==> src/rtl/hash_receiver.sv <==
// ---------------------------------------------------------------------------
// hash_receiver
//   Receive end of the string-hash link. At reset it computes the 64-bit DJB2
//   hashes of the three dictionary words from the word ROMs, one character per
//   cycle. It then accepts 8-byte hashes (MSB first) over a valid/ready byte
//   interface and reports which dictionary word matched as a one-hot flag.
//
//   Ports:
//     Clock    in   1  rising-edge clock
//     Reset    in   1  asynchronous active-high reset
//     RxByte   in   8  incoming hash byte, most significant byte first
//     RxValid  in   1  RxByte valid this cycle
//     RxReady  out  1  a byte is accepted this cycle when RxValid is high
//     Z        out 64  last fully received hash
//     Wfound   out  3  match flags: bit2 word1, bit1 word2, bit0 word3
//     Done     out  1  one-cycle pulse when Z/Wfound update
//     NoMatch  out  1  last received hash matched no word
//
//   Also holds the shared character ROMs word1/word2/word3
//   (char out 8, index in 4; unused indices read 0).
// ---------------------------------------------------------------------------

module word1 (
    output logic [7:0] char,
    input  logic [3:0] index
);
    always_comb begin
        case (index)
            4'd0:    char = "a";
            4'd1:    char = "p";
            4'd2:    char = "p";
            4'd3:    char = "l";
            4'd4:    char = "e";
            4'd5:    char = "s";
            default: char = 8'h00;
        endcase
    end
endmodule

module word2 (
    output logic [7:0] char,
    input  logic [3:0] index
);
    always_comb begin
        case (index)
            4'd0:    char = "b";
            4'd1:    char = "a";
            4'd2:    char = "n";
            4'd3:    char = "a";
            4'd4:    char = "n";
            4'd5:    char = "a";
            4'd6:    char = "s";
            default: char = 8'h00;
        endcase
    end
endmodule

module word3 (
    output logic [7:0] char,
    input  logic [3:0] index
);
    always_comb begin
        case (index)
            4'd0:    char = "o";
            4'd1:    char = "r";
            4'd2:    char = "a";
            4'd3:    char = "n";
            4'd4:    char = "g";
            4'd5:    char = "e";
            4'd6:    char = "s";
            default: char = 8'h00;
        endcase
    end
endmodule

module hash_receiver #(
    parameter logic [63:0] SEED = 64'd5381,
    parameter int          LEN1 = 6,
    parameter int          LEN2 = 7,
    parameter int          LEN3 = 7
) (
    input  logic        Clock,
    input  logic        Reset,
    input  logic [7:0]  RxByte,
    input  logic        RxValid,
    output logic        RxReady,
    output logic [63:0] Z,
    output logic [2:0]  Wfound,
    output logic        Done,
    output logic        NoMatch
);

    typedef enum logic [1:0] {S_INIT, S_RECV, S_CMP} state_t;

    state_t      state_q;
    logic [1:0]  word_sel_q;
    logic [3:0]  idx_q;
    logic [2:0]  cnt_q;
    logic        rxready_q;
    logic [63:0] z_q;
    logic [2:0]  wfound_q;
    logic        done_q;
    logic        nomatch_q;

    logic [63:0] acc_q;
    logic [63:0] h1_q, h2_q, h3_q;
    logic [63:0] shift_q;

    logic [7:0]  c1, c2, c3;
    logic [7:0]  char_sel;
    logic [3:0]  last_idx;
    logic        last_char;
    logic [63:0] acc_base;
    logic [63:0] acc_d;

    word1 u_word1 (.char(c1), .index(idx_q));
    word2 u_word2 (.char(c2), .index(idx_q));
    word3 u_word3 (.char(c3), .index(idx_q));

    // The accumulator restarts from SEED at the first character of each word,
    // so it never needs a reset of its own.
    always_comb begin
        char_sel = c3;
        last_idx = 4'(LEN3 - 1);
        case (word_sel_q)
            2'd0: begin
                char_sel = c1;
                last_idx = 4'(LEN1 - 1);
            end
            2'd1: begin
                char_sel = c2;
                last_idx = 4'(LEN2 - 1);
            end
            default: begin
                char_sel = c3;
                last_idx = 4'(LEN3 - 1);
            end
        endcase
        last_char = (idx_q == last_idx);
        acc_base  = (idx_q == 4'd0) ? SEED : acc_q;
        acc_d     = (acc_base << 5) + acc_base + {56'd0, char_sel};
    end

    // Datapath registers: hash accumulation and the receive shift register.
    always_ff @(posedge Clock) begin
        if (state_q == S_INIT) begin
            acc_q <= acc_d;
            if (last_char) begin
                case (word_sel_q)
                    2'd0:    h1_q <= acc_d;
                    2'd1:    h2_q <= acc_d;
                    default: h3_q <= acc_d;
                endcase
            end
        end
        if (state_q == S_RECV && RxValid && rxready_q) begin
            shift_q <= {shift_q[55:0], RxByte};
        end
    end

    // Control FSM with registered outputs.
    always_ff @(posedge Clock or posedge Reset) begin
        if (Reset) begin
            state_q    <= S_INIT;
            word_sel_q <= 2'd0;
            idx_q      <= 4'd0;
            cnt_q      <= 3'd0;
            rxready_q  <= 1'b0;
            z_q        <= 64'd0;
            wfound_q   <= 3'b000;
            done_q     <= 1'b0;
            nomatch_q  <= 1'b0;
        end else begin
            done_q <= 1'b0;
            case (state_q)
                S_INIT: begin
                    if (last_char) begin
                        idx_q <= 4'd0;
                        if (word_sel_q == 2'd2) begin
                            word_sel_q <= 2'd0;
                            state_q    <= S_RECV;
                            rxready_q  <= 1'b1;
                        end else begin
                            word_sel_q <= word_sel_q + 2'd1;
                        end
                    end else begin
                        idx_q <= idx_q + 4'd1;
                    end
                end
                S_RECV: begin
                    if (RxValid && rxready_q) begin
                        cnt_q <= cnt_q + 3'd1;
                        // 8th byte: counter wraps 7 -> 0
                        if (cnt_q == 3'd7) begin
                            state_q   <= S_CMP;
                            rxready_q <= 1'b0;
                        end
                    end
                end
                S_CMP: begin
                    z_q       <= shift_q;
                    wfound_q  <= {shift_q == h1_q, shift_q == h2_q, shift_q == h3_q};
                    nomatch_q <= !((shift_q == h1_q) || (shift_q == h2_q) || (shift_q == h3_q));
                    done_q    <= 1'b1;
                    state_q   <= S_RECV;
                    rxready_q <= 1'b1;
                end
                default: begin
                    state_q   <= S_INIT;
                    rxready_q <= 1'b0;
                end
            endcase
        end
    end

    assign RxReady = rxready_q;
    assign Z       = z_q;
    assign Wfound  = wfound_q;
    assign Done    = done_q;
    assign NoMatch = nomatch_q;

endmodule

==> config.mk <==
export PLATFORM = asap7
export DESIGN_NAME = hash_receiver
export DESIGN_NICKNAME = d
export VERILOG_FILES = /design/src/rtl/hash_receiver.sv
export SDC_FILE = /design/constraint.sdc
export NUM_CORES = 1
export LEC_CHECK = 0
export BUFFER_PORTS_ARGS = -buffer_cell BUFx4_ASAP7_75t_R
export CAP_MARGIN = 15
export CORE_MARGIN = 1
export CORE_UTILIZATION = 61
export CORNER = WC
export DETAILED_ROUTE_END_ITERATION = 8
export HOLD_SLACK_MARGIN = 12.0
export PLACE_DENSITY_LB_ADDON = 0.3
export SLEW_MARGIN = 20
export SYNTH_ARGS = -nofsm -noshare
export SYNTH_HDL_FRONTEND = slang
export SYNTH_SLANG_ARGS = --single-unit
==> constraint.sdc <==
# times in ps, capacitances in fF
create_clock -name Clock -period 2750 [get_ports Clock]
set_input_delay 137.5 -clock Clock [delete_from_list [all_inputs] [get_ports Clock]]
set_output_delay 137.5 -clock Clock [all_outputs]
set_load 5 [all_outputs]
==> metrics.md, run 1 <==
| Metric | Value |
|---|---|
| Core ar. | 633 µm² |
| Syn-to-layout area delta | 3.89% |
| FF-to-FF setup slack | 1630 ps |
| R2r startpoint | idx_q[2] |
| CTS Buf Count | 22 |
| Max Slew Vio Count | 0 |
| # setup viols final | 0 |
| Max-slew headroom | 14.1% |
| CP peak stage delay | 175 ps |
| R2R cell count | 13 |
| Hold Path Sink | shift_q[5] |
| Largest cells by area after synthesis | DFFHQNx1, XOR2x2, OA21x2 |
| Synth Instances | 3077 |
| Crit path DAT | 1242 ps |
| Via Count | 27600 |
| Hold depth | 2 |
| DIE WIDTH | 27.3 µm |
| Die area | 743 µm² |
| # port buffers | 80 |
| Share of layout cells above drive strength 1 | 35.2% |
| Synth area leader | DFFHQNx1 |
| HP Class | input pin to flip-flop |
| Worst setup SP type | flip-flop |
| Max-Cap Viols | 0 |
| CTS max path bufs | 3 |
| Post-layout util | 63.8% |
| Pin count of the biggest net entering global routing | 71 |
| Syn_area_per_cell | 0.126 µm² |
| Final hold vios | 0 |
| Post-CTS sizing | 0 |
| Critical path peak fanout | 27 |
| Post-CTS Hold Fix Bufs | 0 |
| Post-synthesis register bit count | 400 |
| Setup_tns | 0 ps |
| Crit. End Element | flip-flop |
| Dpl cell area | 394 µm² |
| CP required | 2872 ps |
| YS warnings | 1 |
| Min Tclk post-route | 1120 ps |
| Seq/Total Area, Yosys | 31.8% |
| Post-synth top area share | 24.0% |
| Initial core utilization | 61.4% |
| Wire length per cell | 2.79 µm |
| CP Cell Sequence | AND4x2, NOR2x1, FAx1, XNOR2x2, AO211x2, OR4x1, OA211x2, OA222x2, AO21x1, AOI211x1, OA21x2, XNOR2x2, OA21x2 |
| Post-synth top flop | DFFHQNx1 |
| Final worst-path cycle share | 40.7% |
| Status | finished clean |
| F_max | 893 MHz |
| Crit path kind | flip-flop to flip-flop |
| Row cnt | 93 |
| Starting DRC count in detailed routing | 815 |
| Reg clk slew, reported paths | 26 ps |
| Ant. Diodes | 0 |
| I/O pin count | 81 |
| Sink Count | 400 |
| Hold_sp | RxByte[5] |
| DPL Wire Length | 7220 µm |
| R2r endpoint | h2_q[48] |
| Root Buffer | BUFx8 |
| Detailed Routing Iterations Pass 1 | 6 |
| CTS tree | done |
| Routability cong. | 0.674 |
| RSZ-0062 raised after global routing | no |
| Post-DRT Antenna Nets | 0 |
| Vias per cell | 8.30 |
| Async set-reset flop share out of synthesis | 20.0% |
| Vias in the first global route | 24500 |
| Die Ht | 27.3 µm |
| Max stage delay cell, worst path | FAx1 |
| Clock skew | 16.5 ps |
| Worst-margin pin slew | 275 ps |
| Postcts setup bufs | 0 |
| Finished layout cell area | 404 µm² |
| Insertion delay to the later sink of the worst-skew pair | 139 ps |
| GRT Total Usage | 14.7% |
| Nets | 3092 |
| Post-Syn Area | 389 µm² |
| Routed WL | 9300 µm |
| First-pass GRT wire length | 13800 µm |
| GRT overflow | 0 |
| H-tree levels | 1 |
| Remaining DRCs | 0 |
| Post-synth cell types | 45 |
registers in the layout, indices dropped and copies added (netlist names), 3 cells and up:
name     count
Wfound       3
Z           64
acc_q       64
cnt_q        3
h1_q        64
h2_q        64
h3_q        64
idx_q        4
shift_q     64
per-stage QoR:
step | std cells | hold slack (ps) | setup slack [ps]
2_1_floorplan | 3156 | 80.7 | 1575
3_3_place_gp | 3283 | 83.8 | 1683
3_5_place_dp | 3283 | 86.2 | 1660
4_1_cts | 3322 | 40.9 | 1642
5_1_grt | 3326 | 40.5 | 1605
6_report | 3326 | 47.6 | 1630
metal layers:
layer / GRT usage, % / share of wire (%) / wire [µm]
M5: 4.46 / 4.6 / 423
M2: 34.4 / 35 / 3270
M7: 0 / 0 / 0
M4: 2.68 / 11 / 1060
M6: 0 / 0 / 0
M3: 30.4 / 49 / 4550
cell usage in the layout, fill, tap and decap left out, types with 11 or more instances in the layout:
cell type    instances
BUFx4               81
DFFHQNx1           320
AO22x1              19
BUFx16f             20
AO221x1             26
NAND2x1            237
NOR2x1             239
OR3x1              125
BUFx2               11
OA211x2             29
AOI21x1             67
XOR2x2             210
AND2x2             162
TIEHIx1             80
OAI22x1             14
OR2x2               79
AO21x1             290
AOI211x1            12
INVx1              228
NAND3x1             12
DFFASRHQNx1         80
OR4x1               59
XNOR2x2            102
OR5x1               21
MAJx2               43
AND3x1              92
OA21x2             303
OAI21x1             48
synthesized netlist by cell type, types with 4 or more instances:
library cell  count
AOI211x1         12
MAJx2            43
OA21x2          303
OR3x1           125
NAND2x1         237
AO22x1           19
AOI221x1          6
AOI21x1          67
OAI21x1          48
AO21x1          290
AND3x1           92
AO32x1            6
OR4x1            59
AND2x2          162
OA211x2          29
OA22x2            5
NOR2x1          239
INVx1           230
XNOR2x1           6
AND4x1            6
NOR3x1            4
BUFx3             4
DFFASRHQNx1      80
BUFx2           196
NAND3x1          12
XNOR2x2         102
OR5x1            21
OR2x2            79
OAI22x1          14
AO221x1          26
XOR2x2          210
DFFHQNx1        320
how the worst max path moves through the flow:
stage	end	startpoint	slack [ps]	cells after the start
after floorplan	h1_q[22]	idx_q[3]	1575	20
after global placement	h2_q[48]	idx_q[0]	1683	13
after detailed placement	h2_q[48]	idx_q[0]	1660	13
after CTS	h2_q[48]	idx_q[0]	1642	13
after global routing	h2_q[48]	idx_q[2]	1605	13
final	h2_q[48]	idx_q[2]	1630	13
cell type report:
type,instances,area (µm²)
clock inverters,10,1.60
well taps,233,6.79
repair buffers,102,10.5
clock buffers,29,7.95
fillers,3230,229
flip-flops and latches,400,124
tie cells,80,3.50
multi-input cells,2242,240
inverters,230,10.1
cell families (layout without fill, tap and decap cells):
family                   after synthesis  count (layout)  share of synthesized area [%]
flip-flops                           400             400                           31.8
other                                  1              80                         0.0112
AO/OA/AOI/OAI                        840             840                           22.9
adder cells (fa/ha/maj)               46              46                           1.61
XOR/XNOR                             318             318                           13.1
AND/OR/NAND/NOR                     1038            1038                           24.1
buffers and inverters                434             371                           6.49
critical path: cells and delay by family, from the launching register on:
kind / cells / cell delay [ps]
compound gates: 7 / 362
xor+xnor: 2 / 133
fa+ha+maj: 1 / 175
flops: 1 / 152
simple gates: 3 / 278
Power of run 1 is left out: the tool's default activity adds up to more than one toggle a clock period on the data nets, which glitch-free logic cannot reach.
==> run 2: changes to the inputs <==
--- a/config.mk
+++ b/config.mk
@@ -5,10 +5,11 @@
 export SDC_FILE = /design/constraint.sdc
 export NUM_CORES = 1
 export LEC_CHECK = 0
+export ABC_AREA = 1
 export BUFFER_PORTS_ARGS = -buffer_cell BUFx4_ASAP7_75t_R
 export CAP_MARGIN = 15
 export CORE_MARGIN = 1
-export CORE_UTILIZATION = 61
+export CORE_UTILIZATION = 57
 export CORNER = WC
 export DETAILED_ROUTE_END_ITERATION = 8
 export HOLD_SLACK_MARGIN = 12.0
==> constraint.sdc (replaced) <==
# times in ps, capacitances in fF
create_clock -name Clock -period 908 [get_ports Clock]
set_input_delay 45.4 -clock Clock [delete_from_list [all_inputs] [get_ports Clock]]
set_output_delay 45.4 -clock Clock [all_outputs]
set_load 5 [all_outputs]
==> run 2 against run 1 <==
Area after synthesis fell by 0.13%; count of clock-buffer cells in the layout down 1; die area up 6.4%; worst hold slack got worse by 27 ps; via count decreased by 5.4%; non-clock buffer count rose by 50; worst setup slack worse by 1600 ps; core utilization is 2.3 points lower; cell count up 5.7%.
==> metrics.md, run 2 <==
| Metric | Value |
|---|---|
| Critical path peak fanout | 8 |
| Detailed Routing Iterations Pass 1 | 4 |
| Post-Syn Area | 388 µm² |
| Seq/Total Area, Yosys | 31.8% |
| Max-slew headroom | 17.8% |
| Remaining DRCs | 0 |
| Worst-margin pin slew | 263 ps |
| Post-DRT Antenna Nets | 0 |
| Die area | 790 µm² |
| F_max | 1130 MHz |
| Synth area leader | DFFHQNx1 |
| Finished layout cell area | 415 µm² |
| First-pass GRT wire length | 13000 µm |
| Compound-cell area share of the yosys netlist | 22.3% |
| Most common cell after layout, fill and taps aside | INVx1 |
| Row cnt | 96 |
| Post-synth cell types | 45 |
| Root Buffer | BUFx8 |
| Routability cong. | 0.616 |
| Min Tclk post-route | 881 ps |
| Via Count | 26100 |
| Dpl cell area | 402 µm² |
| Dpl ws | 13.3 ps |
| Syn-to-layout area delta | 6.78% |
| H-tree levels | 1 |
| # port buffers | 80 |
| Simple-gate share of the synthesized area | 25.5% |
| Syn_area_per_cell | 0.125 µm² |
| Routed WL | 8480 µm |
| Clock skew | 15.0 ps |
| Post-synth top cells | INVx1, NOR2x1, AOI21x1, DFFHQNx1, AND2x2 |
| Fillers | 3335 |
| I/O pin count | 81 |
| Post-synthesis register bit count | 400 |
| Setup ws final | 26.7 ps |
| Max-Cap Viols | 0 |
| Setup_tns | 0 ps |
| CTS max path bufs | 3 |
| CP required | 1007 ps |
| Synth Instances | 3103 |
| Status | finished clean |
| Most frequent cells in the layout | INVx1, NOR2x1, AOI21x1 |
| Post-synth top flop | DFFHQNx1 |
| CTS Buf Count | 23 |
| Crit path kind | flip-flop to flip-flop |
| Crit. End Element | flip-flop |
| Die Ht | 28.1 µm |
| GRT overflow | 0 |
| Crit path DAT | 980 ps |
| Post-synthesis adder-cell area fraction | 0.360% |
| YS warnings | 1 |
| Initial core utilization | 57.6% |
| # setup viols final | 0 |
| Main combinational cell family by area after synthesis | simple AND/OR/NAND/NOR gates |
| Largest cells by area after synthesis | DFFHQNx1, AOI21x1, NOR2x1 |
| Starting DRC count in detailed routing | 354 |
| CTS tree | done |
| Wire length per cell | 2.41 µm |
| Post-synth top area share | 24.0% |
| Count leader, synth | INVx1 |
| Final worst-path cycle share | 97.1% |
| Ant. Diodes | 0 |
| Pin count of the biggest net entering global routing | 77 |
| Vias in the first global route | 23800 |
| Vias per cell | 7.43 |
| GRT Total Usage | 12.7% |
| Worst setup SP type | flip-flop |
| Insertion delay to the later sink of the worst-skew pair | 135 ps |
| Post-layout util | 61.5% |
| Sink Count | 400 |
| DPL Wire Length | 6750 µm |
| Core ar. | 675 µm² |
| XOR/XNOR Fraction of Synth Area | 12.5% |
| Nets | 3271 |
| Async set-reset flop share out of synthesis | 20.0% |
| Final hold vios | 0 |
| DIE WIDTH | 28.1 µm |
| Reg clk slew, reported paths | 27 ps |
| Share of layout cells above drive strength 1 | 27.2% |
| HP Class | input pin to asynchronous set/reset pin |
| Max Slew Vio Count | 0 |
-- run 2: cell count changes after synthesis, moves of 57 or more --
cell     before  now
AND2x2      162  246
AND3x1       92   22
AO21x1      290  182
AOI21x1      67  364
BUFx2       196   89
INVx1       230  434
NOR2x1      239  401
OA21x2      303   26
OAI21x1      48  170
OR2x2        79   11
OR3x1       125   15
OR4x1        59    2
XNOR2x2     102  164
XOR2x2      210  129
-- run 2: timing repair --
| item | CTS | global route |
|---|---|---|
| gates resized for setup | 0 | 0 |
| hold buffers | 26 | 0 |
| setup endpoints to repair | 3 | 48 |
| setup buffers | 2 | 8 |
| endpoints found under the hold margin | 49 | 0 |
-- run 2: per-layer routing --
metal,vias up,track usage (%),routed length [µm]
M1,9985,-,-
M2,14600,31.5,3280
M3,1443,26.6,4250
M4,93,1.83,820
M5,0,1.48,123
M6,0,0,0
M7,-,0,0
-- run 2: worst paths after layout --
kind / cells after the start / slack, ps / end / start
min reg2reg: 1 / 86 / NoMatch / NoMatch
max in group asynchronous: 5 / 681 / Wfound[2] / Reset
min: 4 / 21 / cnt_q[2] / Reset
max reg2reg: 17 / 27 / h3_q[61] / idx_q[2]
min in group Clock: 3 / 27 / shift_q[11] / RxValid
max: 17 / 27 / h3_q[61] / idx_q[2]
-- run 2: kinds of logic after synthesis --
logic type | count (synthesis)
xor gates and xnor gates | 303
AOI/OAI and AO/OA | 783
adders and majority gates | 9
other | 1
buffers and inverters | 561
and+or+nand+nor | 1046
DFF | 400
-- run 2: through the flow --
stage	hold slack [ps]	cells
global route	19.1	3514
floorplan	58.1	3182
global placement	84.1	3434
detailed placement	86.1	3434
CTS	21.8	3503
finish	21.0	3514
-- run 2: worst max-delay path, stage by stage, from the launching register on --
cell	delay, ps
DFFASRHQNx1	123
BUFx3	49
NAND2x2	31
NOR2x2	46
BUFx2	64
NOR2x2	37
INVx1	43
NAND3x1	56
NAND2x1	32
FAx1	69
INVx1	26
AND3x1	37
NOR2x1	25
OAI21x1	33
AOI21x1	55
OAI21x1	31
XOR2x2	60
AOI21x1	23
-- run 2: cell type report --
cell class | count | area, µm² | area share [%]
Clock buffer | 28 | 8.18 | 1.97
Clock inverter | 13 | 1.63 | 0.394
Inverter | 459 | 20.6 | 4.96
Multi-Input combinational cell | 2141 | 236 | 56.8
Sequential cell | 400 | 124 | 29.8
Tap cell | 241 | 7.03 | 1.69
Tie cell | 80 | 3.50 | 0.844
Timing Repair Buffer | 152 | 14.6 | 3.52
Power of run 2 is left out for the same reason.
==> run 3: changes to the inputs <==
==> constraint.sdc (replaced) <==
# times in ps, capacitances in fF
create_clock -name Clock -period 908 [get_ports Clock]
set_input_delay 181.6 -clock Clock [delete_from_list [all_inputs] [get_ports Clock]]
set_output_delay 181.6 -clock Clock [all_outputs]
set_load 5 [all_outputs]
==> run 3 against run 2 <==
Clock skew up 2.2 ps; non-clock buffer count shrank 27; first-iteration DRC count rose by 41%; final area shrank 0.45%; register-to-register slack about the same; core utilization is 0.27 points lower; die area stayed put; worst hold slack improved by 64 ps; cell count down 0.80%; critical path depth did not move.
==> metrics.md, run 3 (same netlist as run 2, synthesis figures left out) <==
| Metric | Value |
|---|---|
| Detailed Routing Iterations Pass 1 | 4 |
| Crit path kind | flip-flop to flip-flop |
| # port buffers | 80 |
| Max-slew headroom | 17.1% |
| Hold_sp | NoMatch |
| Wire length per cell | 2.42 µm |
| DPL Wire Length | 6740 µm |
| Post-CTS Hold Fix Bufs | 0 |
| FF-to-FF setup slack | 26 ps |
| Reg clk slew, reported paths | 27 ps |
| Worst setup SP type | flip-flop |
| CP Cell Sequence | BUFx6f, NAND2x2, NOR2x2, BUFx2, NOR2x2, INVx1, NAND3x1, NAND2x1, FAx1, INVx1, AND3x1, NOR2x1, OAI21x1, AOI21x1, OAI21x1, XOR2x2, AOI21x1 |
| Clock skew | 17.2 ps |
| Nets | 3244 |
| R2r endpoint | h1_q[61] |
| Remaining DRCs | 0 |
| Most common cell after layout, fill and taps aside | INVx1 |
| Final worst-path cycle share | 97.2% |
| Sink Count | 400 |
| GRT Total Usage | 12.5% |
| Fillers | 3431 |
| Non-Filler Instances | 3486 |
| Crit path DAT | 979 ps |
| HP Class | flip-flop to flip-flop |
| R2R cell count | 17 |
| Worst-margin pin slew | 265 ps |
| CTS tree | done |
| Routed WL | 8430 µm |
| Hold Path Sink | NoMatch |
| Share of layout cells above drive strength 1 | 26.7% |
| Pin count of the biggest net entering global routing | 83 |
| Post-layout util | 61.2% |
| Root Buffer | BUFx8 |
| Final hold vios | 0 |
| CTS max path bufs | 3 |
| Dpl ws | 20.0 ps |
| Die Ht | 28.1 µm |
| First-pass GRT wire length | 12800 µm |
| Crit. End Element | flip-flop |
| F_max | 1130 MHz |
| CP peak stage delay | 122 ps |
| Register area | 124 µm² |
| Via Count | 25900 |
| Min Tclk post-route | 882 ps |
| Status | finished clean |
| Vias per cell | 7.44 |
| Row cnt | 96 |
| Critical path peak fanout | 8 |
| Setup ws final | 25.7 ps |
| CTS Buf Count | 23 |
| Die area | 790 µm² |
| Syn-to-layout area delta | 6.30% |
| H-tree levels | 1 |
| Placed Cells | 3433 |
| DIE WIDTH | 28.1 µm |
| Post-DRT Antenna Nets | 0 |
| Ant. Diodes | 0 |
| Hold depth | 1 |
| I/O pin count | 81 |
| Max stage delay cell, worst path | DFFASRHQNx1 |
| GRT overflow | 0 |
| Max Slew Vio Count | 0 |
| Hold_ws | 85.3 ps |
| Most frequent cells in the layout | INVx1, NOR2x1, AOI21x1 |
| Initial core utilization | 57.6% |
| Starting DRC count in detailed routing | 499 |
| Area of the multi-input gates | 236 µm² |
| Vias in the first global route | 23600 |
| CP required | 1004 ps |
| Routability cong. | 0.607 |
| Max-Cap Viols | 0 |
| R2r startpoint | idx_q[3] |
| Core ar. | 675 µm² |
| Insertion delay to the later sink of the worst-skew pair | 135 ps |
| # setup viols final | 0 |
[run 3: worst max-delay path, delay by kind of cell, from the launching register on]
kind	cells	cell delay, ps
compound gates	4	140
xor+xnor	1	60
fa+ha+maj	1	69
buf+inv	4	179
flops	1	122
simple gates	7	266
[run 3: how the worst max path moves through the flow]
stage	slack, ps	startpoint	to	depth (start not counted)
3_3_place_gp	32	idx_q[3]	h1_q[58]	21
3_5_place_dp	20	idx_q[3]	h3_q[28]	17
4_1_cts	5	idx_q[3]	h3_q[50]	20
2_1_floorplan	91	idx_q[0]	h3_q[19]	18
6_report	26	idx_q[3]	h1_q[61]	17
5_1_grt	-2	idx_q[3]	h1_q[61]	17
[run 3: metrics by stage]
stage               cell area, µm²  TNS [ps]
floorplan                      392         0
global route                   413     -1.51
finish                         413         0
detailed placement             402         0
global placement               402         0
CTS                            411         0
[run 3: cell type report]
type | instances | share of cell area [%]
Sequential cell | 400 | 29.9
Clock inverter | 10 | 0.318
Tie cell | 80 | 0.847
Timing Repair Buffer | 125 | 3.09
Multi-Input combinational cell | 2141 | 57.1
Clock buffer | 30 | 2.04
Inverter | 459 | 4.99
Tap cell | 241 | 1.70
[run 3: routing by layer]
| metal | share of wire [%] | global-route usage, % | vias to the layer above | wire length [µm] |
|---|---|---|---|---|
| M7 | 0 | 0 | - | 0 |
| M6 | 0 | 0 | 0 | 0 |
| M5 | 1.7 | 1.57 | 0 | 141 |
| M4 | 8.9 | 1.35 | 97 | 751 |
| M3 | 50 | 26.2 | 1377 | 4170 |
| M2 | 40 | 31.5 | 14500 | 3360 |
| M1 | - | - | 9928 | - |
[run 3: repair_timing]
| action | CTS | global route |
|---|---|---|
| setup buffers | 0 | 11 |
| endpoints found under the hold margin | 0 | 0 |
| setup endpoints to repair | 0 | 120 |
| gates resized for setup | 0 | 2 |
Power of run 3 is left out for the same reason.
